[config.mk]
export PLATFORM = asap7
export DESIGN_NAME = arb_muxn
export DESIGN_NICKNAME = d
export VERILOG_FILES = /design/src/rtl/arb_muxn.sv
export SDC_FILE = /design/constraint.sdc
export NUM_CORES = 1
export LEC_CHECK = 0
export ABC_AREA = 1
export ABC_CLOCK_PERIOD_IN_PS = 240
export BUFFER_PORTS_ARGS = -buffer_cell BUFx2_ASAP7_75t_R
export CAP_MARGIN = 20
export CORE_AREA = 1 1 5.1 5.3
export CORNER = BC
export DETAILED_ROUTE_END_ITERATION = 8
export DIE_AREA = 0 0 6.1 6.3
export GPL_ROUTABILITY_DRIVEN = 1
export PLACE_DENSITY = 0.7
export SLEW_MARGIN = 30
export SYNTH_ARGS = -nofsm -noshare
export SYNTH_HDL_FRONTEND = slang
export SYNTH_SLANG_ARGS = --single-unit
export TNS_END_PERCENT = 1
[constraint.sdc]
# times in ps, capacitances in fF
create_clock -name clk -period 240 [get_ports clk]
set_clock_uncertainty 10 [all_clocks]
set_input_delay 12 -clock clk [delete_from_list [all_inputs] [get_ports clk]]
set_output_delay 12 -clock clk [all_outputs]
set_load 1 [all_outputs]
[src/rtl/arb_muxn.sv]
// N-to-1 round-robin arbitrating multiplexer with packet lock and a registered output stage.
// The output carries the source channel index so responses can be routed back.
module arb_muxn #(
    parameter int unsigned dwidth = 1,
    parameter int unsigned swidth = 1
) (
    input  logic                          clk,
    input  logic                          rst_n,
    input  logic [(2**swidth)*dwidth-1:0] ins,
    input  logic [(2**swidth)-1:0]        in_valid,
    input  logic [(2**swidth)-1:0]        in_last,
    output logic [(2**swidth)-1:0]        in_ready,
    output logic [dwidth-1:0]             d,
    output logic [swidth-1:0]             sel,
    output logic                          out_last,
    output logic                          out_valid,
    input  logic                          out_ready
);

    localparam int unsigned seln = 2**swidth;

    logic [swidth-1:0] ptr_q, ptr_d;
    logic              locked_q, locked_d;
    logic [swidth-1:0] lch_q, lch_d;
    logic [dwidth-1:0] data_q, data_d;
    logic [swidth-1:0] sel_q, sel_d;
    logic              last_q, last_d;
    logic              valid_q, valid_d;

    logic [swidth-1:0] gnt;
    logic              gnt_vld;
    logic              space;
    logic              accept;
    logic [dwidth-1:0] gnt_data;
    logic              gnt_last;
    logic [swidth-1:0] idx;

    // Grant: locked channel wins outright, otherwise first valid channel at or after ptr.
    always_comb begin
        gnt     = '0;
        gnt_vld = 1'b0;
        idx     = '0;
        if (locked_q) begin
            gnt     = lch_q;
            gnt_vld = 1'b1;
        end else begin
            // Descending scan so the smallest offset from ptr is the last one written.
            for (int k = seln - 1; k >= 0; k--) begin
                idx = ptr_q + swidth'(k);
                if (in_valid[idx]) begin
                    gnt     = idx;
                    gnt_vld = 1'b1;
                end
            end
        end
    end

    // Per-channel ready: only the granted channel sees space; never depends on ins/in_last.
    always_comb begin
        space    = !valid_q || out_ready;
        in_ready = '0;
        if (gnt_vld) begin
            in_ready[gnt] = space;
        end
    end

    // Select granted channel's payload.
    always_comb begin
        gnt_data = '0;
        gnt_last = 1'b0;
        for (int i = 0; i < seln; i++) begin
            if (gnt == swidth'(i)) begin
                gnt_data = ins[i*dwidth +: dwidth];
                gnt_last = in_last[i];
            end
        end
    end

    // Next state: load on accept, drain when downstream takes the beat without a refill.
    always_comb begin
        accept   = gnt_vld && in_valid[gnt] && space;
        ptr_d    = ptr_q;
        locked_d = locked_q;
        lch_d    = lch_q;
        data_d   = data_q;
        sel_d    = sel_q;
        last_d   = last_q;
        valid_d  = valid_q;
        if (accept) begin
            data_d  = gnt_data;
            sel_d   = gnt;
            last_d  = gnt_last;
            valid_d = 1'b1;
            if (gnt_last) begin
                locked_d = 1'b0;
                ptr_d    = gnt + swidth'(1);
            end else begin
                locked_d = 1'b1;
                lch_d    = gnt;
            end
        end else if (out_ready) begin
            valid_d = 1'b0;
        end
    end

    // State register with asynchronous active-low reset.
    always_ff @(posedge clk or negedge rst_n) begin
        if (!rst_n) begin
            ptr_q    <= '0;
            locked_q <= 1'b0;
            lch_q    <= '0;
            data_q   <= '0;
            sel_q    <= '0;
            last_q   <= 1'b0;
            valid_q  <= 1'b0;
        end else begin
            ptr_q    <= ptr_d;
            locked_q <= locked_d;
            lch_q    <= lch_d;
            data_q   <= data_d;
            sel_q    <= sel_d;
            last_q   <= last_d;
            valid_q  <= valid_d;
        end
    end

    assign d         = data_q;
    assign sel       = sel_q;
    assign out_last  = last_q;
    assign out_valid = valid_q;

endmodule

### Yosys cells after proc, flatten, opt, wreduce, memory -nomap -nowiden

Cells that the tools add are included.

| storage, ports and cells | value |
|---|---|
| register bits after elaboration | 7 |
| output and inout port bits | 6 |
| input bits | 9 |
| word-level logic and storage cells | 43 |

| operators by class | value |
|---|---|
| bitwise operators | 2 |
| order comparisons | 4 |
| add/sub/neg operators | 2 |
| reductions and logical operators | 8 |
| muxes and demuxes | 20 |

Operator list:

| kind | count |
|---|---|
| $mux W1 | 18 |
| $lt A1 B2 Y1 const B | 3 |
| $reduce_and A2 Y1 | 2 |
| $logic_and A1 B1 Y1 | 3 |
| $add A1 B1 Y1 const B | 2 |
| $and A2 B2 Y2 | 1 |
| $mux W2 | 1 |
| $reduce_bool A2 Y1 | 1 |
| $demux W1 S1 | 1 |
| $ge A1 B1 Y1 const B | 1 |
| $logic_not A1 Y1 | 1 |
| $logic_or A1 B1 Y1 | 1 |
| $not A1 Y1 | 1 |

### Depth between registers and ports, before layout

Gate-level depths: netlist of run 1.

| depth | value |
|---|---|
| word-level depth | 12 |
| gate-level depth with buffers | 8 |
| mapped depth without buffers | 8 |

### Worst setup path before layout of run 1

OpenSTA, ideal clock, no wires.

| timing | value |
|---|---|
| path type | register to register |
| start | register locked_q |
| end | register ptr_q |
| path buffers | 0 |
| data required time | 215.0 ps |
| clock period less this slack | 192.6 ps |
| data arrival time | 167.6 ps |
| library setup time | 15.0 ps |
| setup slack | 47.4 ps |
| cell stages (with the launch flop) | 7 |
| cells stage by stage | DFFASRHQNx1 -> AND2x4 -> AOI21x1 -> NOR2x2 -> OAI21x1 -> OAI21x1 -> NAND2x2 |

| between the ends | value |
|---|---|
| word-level cells in the longest chain between the ends | 6 |
| elaborated cells on any way between the ends | 9 |
| those cells by class | add/sub (1); mux (5); reduce/logical (3) |

Ends and longest elaborated chain:

| what | RTL line | source |
|---|---|---|
| start: declaration | 23 | `logic locked_q, locked_d;` |
| start signal: assignment | 118 | `locked_q <= locked_d;` |
| $mux W1 | 43 | `if (locked_q) begin` |
| $mux W1 (not written as such) (2 in a row) | 81 | `accept = gnt_vld && in_valid[gnt] && space;` |
| $logic_and A1 B1 Y1 (2 in a row) | 81 |  |
| $reduce_and A2 Y1 (no line) | -- |  |
| end signal: assignment | 117 | `ptr_q <= ptr_d;` |
| end: declaration | 22 | `logic [swidth-1:0] ptr_q, ptr_d;` |

Several ways; a longest one is shown, not always the timed one. The select of a mux whose other input is x is not followed.
A chain may end at the register's enable or synchronous reset.

### Worst setup path in the final report of run 1

| timing | value |
|---|---|
| start | register locked_q |
| end | output port in_ready[0] |

| between the ends | value |
|---|---|
| word-level cells in the longest chain between the ends | 7 |
| elaborated cells on any way between the ends | 9 |
| those cells by class | order compare (2); mux (5); bitwise (1); reduce/logical (1) |

Ends and longest elaborated chain:

| what | RTL line | source |
|---|---|---|
| $mux W1 | 43 |  |
| $lt A1 B2 Y1 (not written as such) or $ge A1 B1 Y1 (tied branches) | 63 | `in_ready[gnt] = space;` |
| $logic_and A1 B1 Y1 (not written as such) | 63 |  |
| $mux W1 (not written as such) | 63 |  |
| $demux W1 S1 | 63 |  |
| $and A2 B2 Y2 (no line) | -- |  |
| $mux W2 * | 62 | `if (gnt_vld) begin` |
| end: declaration | 12 | `output logic [(2**swidth)-1:0] in_ready,` |

Every way passes the cells marked *; elsewhere a longest branch is shown, timed or not.

==> out/qor.csv, run 1 <==
metric,value,unit
worstSetupPathType,reg -> out,
power,310,µW
yosys_register_bits,7,
grt_max_degree,8,
antenna_left,0,
fmax,4880,MHz
wl,124,µm
finalCriticalPeriod,205,ps
maxSlewViolCount,0,
setup_viol,0,
io_buffers,14,
critPathArrivalTime,183,ps
synth.distinct_cells,15,
place_area,9.08,µm²
fin_area,9.74,µm²
start_kind,flop,
syn2layout_area_growth,40.6,%
stdcell_count,114,
die_area,38.4,µm²
dp_cells,105,
cts_tree,done,
io-pin-count,15,
num-fill-cells,109,
first_iter_violations,9,
leakagePower,4.54,nW
max_slew_margin,0.807,
start_util,0.422,
routedWlPerCell,1.09,µm
cts_buffers,3,
finalWeightedCongestion,0.477,
clk_latency,28,ps
num_rows,15,
rsz0062_at_grt,no,
cts_sinks,7,
dp_hpwl,105,µm
worstPathRequired,218,ps
grt_usage,0.0449,
via_count,529,
fin_tns_setup,0,ps
clkTransAtPathRegs,12,ps
dieHeight,6.30,µm
drive_gt1_frac,0.357,
tightestPinTransition,61.7,ps
max-cap-violations,0,
synth_area,6.93,µm²
hold_class,in -> reg,
die_x,6.10,µm
seqCellArea,2.65,µm²
syn_avg_cell_area,0.126,µm²
nets,94,
globalRouteOverflowTotal,0,
synthTopCellsByArea,"DFFASRHQNx1, NAND2x1, OAI21x1",
htreeDepth,1,
ff2ff_setup_slack,35,ps
netlist_instances,55,
cts_setup_buffers,0,
grt_pass1_wl,209,µm
vdd_ir_drop_max,6.78,mV
critPathMaxFanout,7,
antennaDiodeCount,0,
status,"complete, no violations",
vias_per_cell,4.64,
cts_root_buf,BUFx2,
power.density,31800,nW/µm²
clockBufferDepth,2,
synth_top_area_cell,DFFASRHQNx1,
yosysSeqAreaShare,0.383,
finalHoldViolCount,0,
core,16.4,µm²
grt_pass1_vias,554,
ys_warn_count,1,
period_share,0.854,
drc,0,
end_kind,output pin,
yosys.area.top_type_share,0.383,
dr.pass1.iters,2,
multiInputGateArea,3.75,µm²
layout make-up:
type / instances / share of cell area
tie cells: 7 / 0.0314
repair buffers: 19 / 0.142
clock buffers: 4 / 0.0299
inverters: 11 / 0.0494
flip-flops and latches: 7 / 0.272
multi-input cells: 36 / 0.385
well taps: 30 / 0.0898
per-layer routing:
layer	wire length [µm]	GRT usage	vias to the layer above
M7	0	0	-
M6	0	0	0
M5	8	0.0261	0
M4	14	0.0321	9
M3	61	0.0895	25
M2	39	0.0734	278
M1	-	-	217
placed cells by master, fill, tap and decap left out:
cell         instances
NOR2x1               7
AO21x1               1
AND3x1               1
NAND2x1             10
AND2x2               2
TIEHIx1              7
INVx1               11
BUFx2               23
AOI21x1              3
OAI21x1              6
AND2x4               1
OA211x2              1
NAND3x1              1
NOR2x2               2
DFFASRHQNx1          7
NAND2x2              1
cell usage after synthesis (all sizes together):
master / count
AO21: 1
AND2: 3
NOR2: 9
INV: 11
NAND3: 1
TIEHI: 1
OA211: 1
NAND2: 11
DFFASRHQN: 7
AOI21: 3
OAI21: 6
AND3: 1
report_power, final:
| part | switching [mW] | internal (mW) |
|---|---|---|
| Combinational | 0.103 | 0.0746 |
| Clock | 0.0163 | 0.0219 |
| Sequential | 0.0187 | 0.0754 |
| Total | 0.138 | 0.172 |
through the flow:
step	hold WS, ps	worst slack [ps]	util
floorplan	-14.9	47.4	-
global placement	7.08	39.2	0.554
detailed placement	7.23	35.6	0.554
CTS	2.55	33.3	0.594
global route	3.06	28.8	0.594
finish	2.69	35.0	0.594
sequential cells by signal, summed over array words and instances (netlist names):
name / count
sel: 1
d: 1
lch_q: 1
ptr_q: 1
locked_q: 1
out_valid: 1
out_last: 1
what timing repair did:
item / 4_1_cts / 5_1_grt
endpoints found under the setup margin: 0 / 0
hold endpoints to repair: 8 / 0
resized for setup: 0 / 0
hold buffers: 5 / 0
worst max-delay path, stage by stage (launching register included):
cell and delay [ps]:
DFFASRHQNx1 58, NOR2x1 18, AOI21x1 26, OA211x2 38
BUFx2 14
path summary, 6_finish.rpt:
kind	startpoint	endpoint	depth (start not counted)
worst max register to register	locked_q	ptr_q	6
worst min-delay path	in_valid[1]	sel	3
min in group asynchronous	rst_n	sel	4
worst max-delay path	locked_q	in_ready[0]	4
worst min register to register	out_last	out_last	1
max in group asynchronous	rst_n	out_last	4
logic make-up (layout without fill, tap and decap cells):
logic type | after synthesis | count (layout) | synth area share
AND/OR/NAND/NOR | 25 | 25 | 0.360
AO/OA/AOI/OAI | 11 | 11 | 0.181
buffers and inverters | 11 | 34 | 0.0695
flip-flops | 7 | 7 | 0.383
other | 1 | 7 | 0.00632
(Power assumes the default switching activity.)
==> inputs of run 2 (changes only) <==
CORE_AREA = 1.2 1.2 5.3 5.5   (was 1 1 5.1 5.3)
DIE_AREA = 0 0 6.5 6.7   (was 0 0 6.1 6.3)
RECOVER_POWER = 100   (was default)
==> run 2 against run 1 <==
Combinational power is essentially flat. First-iteration DRC count shrank 11%. Global-route usage shrank 0.33 points. Clock power shrank 1%. Non-clock buffer count is the same. Fmax shrank 0.10%. Final cell count is the same. Via count shrank 3.2%. Flip-flop and latch count is the same. Sequential share of layout area is the same. Worst hold slack lost 0.16 ps. Critical endpoint unchanged. Largest cell class unchanged.
==> out/qor.csv, run 2 (synthesis gave the netlist of run 1 again) <==
metric,value,unit
status,"complete, no violations",
cts_setup_buffers,0,
rsz0062_at_grt,no,
via_count,512,
route.m4.wl,9,µm
max-cap-violations,0,
drc,0,
cts_buffers,3,
die_area,43.6,µm²
tightestPinTransition,60.1,ps
m3_length,58,µm
clockBufferDepth,2,
switching_share,0.443,
power_frac_seq,0.305,
drive_gt1_frac,0.357,
dieHeight,6.70,µm
cts_sinks,7,
leakagePower,4.54,nW
grt_max_degree,8,
cp_slowest_stage_delay,58,ps
clk_latency,27,ps
clkTransAtPathRegs,11,ps
finalCriticalPeriod,205,ps
finalWeightedCongestion,0.456,
critPathMaxFanout,7,
setup_viol,0,
grt_usage,0.0416,
grt_pass1_vias,548,
dr.pass1.iters,2,
final_cell_mix,"BUFx2, INVx1, NAND2x1",
nets,94,
dp_hpwl,105,µm
io-pin-count,15,
fmax,4870,MHz
end_kind,output pin,
antenna_left,0,
ctsResizeCount,0,
p_int,172,µW
p_switching,137,µW
crit_chain,NOR2x1 -> AOI21x1 -> OA211x2 -> BUFx2,
grt_pass1_wl,214,µm
globalRouteOverflowTotal,0,
antennaDiodeCount,0,
worst_slack,34.8,ps
wirelength_m2,43,µm
cts_root_buf,BUFx2,
start_kind,flop,
power.density,31700,nW/µm²
power_frac_comb,0.572,
maxSlewViolCount,0,
start_util,0.422,
worstPathRequired,218,ps
io_buffers,14,
num_rows,15,
vdd_ir_drop_max,6.19,mV
power_frac_clock,0.123,
first_iter_violations,8,
vias_per_cell,4.49,
finalHoldViolCount,0,
max_slew_margin,0.812,
htreeDepth,1,
die_x,6.50,µm
period_share,0.855,
cts_tree,done,
core,16.4,µm²
fin_tns_setup,0,ps
worstSetupPathType,reg -> out,
wl,121,µm
place_ws,36.7,ps
hold_class,in -> reg,
cp_slowest_cell,DFFASRHQNx1,
mostFrequentLayoutCell,BUFx2,
routedWlPerCell,1.06,µm
syn2layout_area_growth,40.6,%
critPathArrivalTime,183,ps
## run 2: layer usage
metal | vias to the layer above | part of all wire | GRT usage
M2 | 259 | 0.36 | 0.0739
M5 | 0 | 0.074 | 0.0267
M1 | 217 | - | -
M6 | 0 | 0 | 0
M7 | - | 0 | 0
M4 | 12 | 0.074 | 0.0242
M3 | 24 | 0.48 | 0.0808
## run 2: layout make-up
type | instances | area (µm²)
inverters | 11 | 0.481
multi-input cells | 36 | 3.75
well taps | 30 | 0.875
repair buffers | 19 | 1.39
clock buffers | 4 | 0.292
flip-flops and latches | 7 | 2.65
fillers | 95 | 6.66
tie cells | 7 | 0.306
## run 2: final timing paths
check                           start          end  slack, ps  cells past startpoint
hold / removal             in_last[1]        lch_q          3                      4
min in group asynchronous       rst_n    out_valid          4                      4
setup reg to reg             locked_q        ptr_q         35                      6
max in group asynchronous       rst_n        lch_q        203                      4
hold reg to reg              out_last     out_last         29                      1
setup / recovery             locked_q  in_ready[0]         35                      4
## run 2: power groups by stage
stage / registers (mW) / clock network [mW] / logic, mW
after floorplan: 0.0931 / 0 / 0.139
after global placement: 0.0951 / 0 / 0.174
after detailed placement: 0.0956 / 0 / 0.175
after CTS: 0.0947 / 0.0383 / 0.179
after global routing: 0.0963 / 0.0407 / 0.188
final: 0.0942 / 0.0379 / 0.177
## run 2: timing repair
item	in CTS	in global routing
endpoints found under the hold margin	8	0
hold buffers	5	0
setup endpoints to repair	0	0
## run 2: stage by stage
step / cells / area (µm²) / hold WS [ps] / util / power [mW]
2_1_floorplan: 61 / 7.19 / -14.9 / - / 0.232
3_3_place_gp: 105 / 9.08 / 7.24 / 0.554 / 0.269
3_5_place_dp: 105 / 9.08 / 7.24 / 0.554 / 0.270
4_1_cts: 114 / 9.74 / 2.43 / 0.594 / 0.312
5_1_grt: 114 / 9.74 / 2.31 / 0.594 / 0.325
6_report: 114 / 9.74 / 2.53 / 0.594 / 0.309
## run 2: critical path: cells and delay by family, from the launching register on
kind / cells / cell delay (ps)
DFF: 1 / 58
and+or+nand+nor: 1 / 18
buffers and inverters: 1 / 14
AOI/OAI and AO/OA: 2 / 63
==> inputs of run 3 (changes only) <==
CORE_AREA = default   (was 1.2 1.2 5.3 5.5)
CORE_MARGIN = 1.2   (was default)
CORE_UTILIZATION = 40   (was default)
DIE_AREA = default   (was 0 0 6.5 6.7)
PLACE_DENSITY = 0.67   (was 0.7)
RECOVER_POWER = default   (was 100)
==> run 3 against run 2 <==
Count of clock-buffer cells in the layout is the same. Final cell count shrank 1.8%. Critical path depth grew 2. Utilization grew 3.0 points. Largest power group unchanged. Total power grew 0.11%. Worst setup slack gained 2.0 ps. Highest routed layer unchanged. Register-to-register slack gained 2 ps. Sequential share of layout area grew 0.16 points. Wire length grew 1.7%. Global-route usage grew 0.053 points.
==> out/qor.csv, run 3 (synthesis gave the netlist of run 1 again) <==
metric,value,unit
status,"complete, no violations",
io_buffers,14,
critPathArrivalTime,208,ps
mostFrequentLayoutCell,BUFx2,
ctsResizeCount,0,
power_frac_seq,0.304,
power_frac_comb,0.573,
htreeDepth,1,
via_count,510,
drive_gt1_frac,0.357,
cp_top_family,compound AO/OA/AOI/OAI gates,
vias_per_cell,4.55,
min_path_cells,3,
io-pin-count,15,
p_switching,137,µW
reg2reg_depth,6,
dp_cells,103,
die_area,43.0,µm²
finalCriticalPeriod,203,ps
wl,123,µm
vdd_ir_drop_max,5.92,mV
critical_path.most_common_cell,OAI21x1,
clockBufferDepth,2,
num_rows,14,
start_util,0.446,
cts_tree,done,
end_kind,flop,
grt_pass1_wl,215,µm
fmax,4920,MHz
finalWeightedCongestion,0.465,
antenna_left,0,
finalHoldViolCount,0,
critPathMaxFanout,7,
tightestPinTransition,59.0,ps
switching_share,0.444,
leakagePower,4.54,nW
postCtsHoldBufs,5,
period_share,0.847,
num-fill-cells,103,
rsz0062_at_grt,no,
cp_slowest_cell,DFFASRHQNx1,
worstPathRequired,244,ps
cts_buffers,3,
power.density,31900,nW/µm²
cts_sinks,7,
worstSetupPathType,reg -> reg,
postLayoutCoreUtil,0.624,
final_cell_mix,"BUFx2, INVx1, NAND2x1",
max-cap-violations,0,
dr.pass1.iters,2,
antennaDiodeCount,0,
routedWlPerCell,1.10,µm
dieHeight,6.56,µm
multiInputGateArea,3.75,µm²
grt_usage,0.0421,
clk_latency,27,ps
setup_viol,0,
crit_chain,AND2x4 -> AOI21x1 -> NOR2x2 -> OAI21x1 -> OAI21x1 -> NAND2x2,
cp.depth,6,
maxSlewViolCount,0,
drc,0,
cts_setup_buffers,0,
syn2layout_area_growth,39.8,%
p_int,172,µW
cp_slowest_stage_delay,58,ps
cts_root_buf,BUFx2,
fin_tns_setup,0,ps
globalRouteOverflowTotal,0,
seqCellArea,2.65,µm²
clkTransAtPathRegs,11,ps
max_slew_margin,0.816,
grt_max_degree,8,
grt_pass1_vias,516,
worst-path-buf-inv,0,
stdcell_count,112,
power_frac_clock,0.123,
start_kind,flop,
core,15.5,µm²
die_x,6.56,µm
dp_hpwl,106,µm
nets,94,
hold_class,in -> reg,
first_iter_violations,2,
## run 3: cell counts in the layout (fill, tap and decap cells not counted)
Identical to the previous run, type by type.
## run 3: power by group through the flow
stage	Combinational, mW	Clock (mW)	Sequential [mW]
2_1_floorplan	0.139	0	0.0931
3_3_place_gp	0.174	0	0.0953
3_5_place_dp	0.175	0	0.0953
4_1_cts	0.180	0.0386	0.0945
5_1_grt	0.189	0.0409	0.0959
6_report	0.177	0.0379	0.0939
## run 3: final timing paths
path	startpoint	end	slack [ps]
hold reg to reg	out_last	out_last	30
min in group asynchronous	rst_n	d	4
setup / recovery	locked_q	ptr_q	37
hold / removal	in_valid[1]	sel	3
setup reg to reg	locked_q	ptr_q	37
max in group asynchronous	rst_n	out_last	203
## run 3: final cells by class
cell class	instances	area share
flip-flops and latches	7	0.274
repair buffers	19	0.143
tie cells	7	0.0316
well taps	28	0.0843
inverters	11	0.0497
clock buffers	4	0.0301
multi-input cells	36	0.387
## run 3: through the flow
step                setup WS [ps]  power [mW]  area (µm²)  hold slack, ps
floorplan                    47.4       0.232        7.19           -14.9
global placement             38.4       0.270        9.03            7.33
detailed placement           37.5       0.270        9.03            7.30
CTS                          35.9       0.313        9.68            2.48
global route                 30.4       0.325        9.68            2.02
finish                       36.8       0.309        9.68            3.33
## run 3: worst register-to-register path: cells and delay by family, from the launching register on
family             cells  stage delay [ps]
DFF                    1               58
and+or+nand+nor        3               48
AOI/OAI and AO/OA      3               75
## run 3: metal layers
metal	vias to the layer above	track usage	routed length (µm)
M5	0	0.0284	9
M6	0	0	0
M7	-	0	0
M4	13	0.0257	9
M2	260	0.0727	43
M3	20	0.0815	61
M1	217	-	-
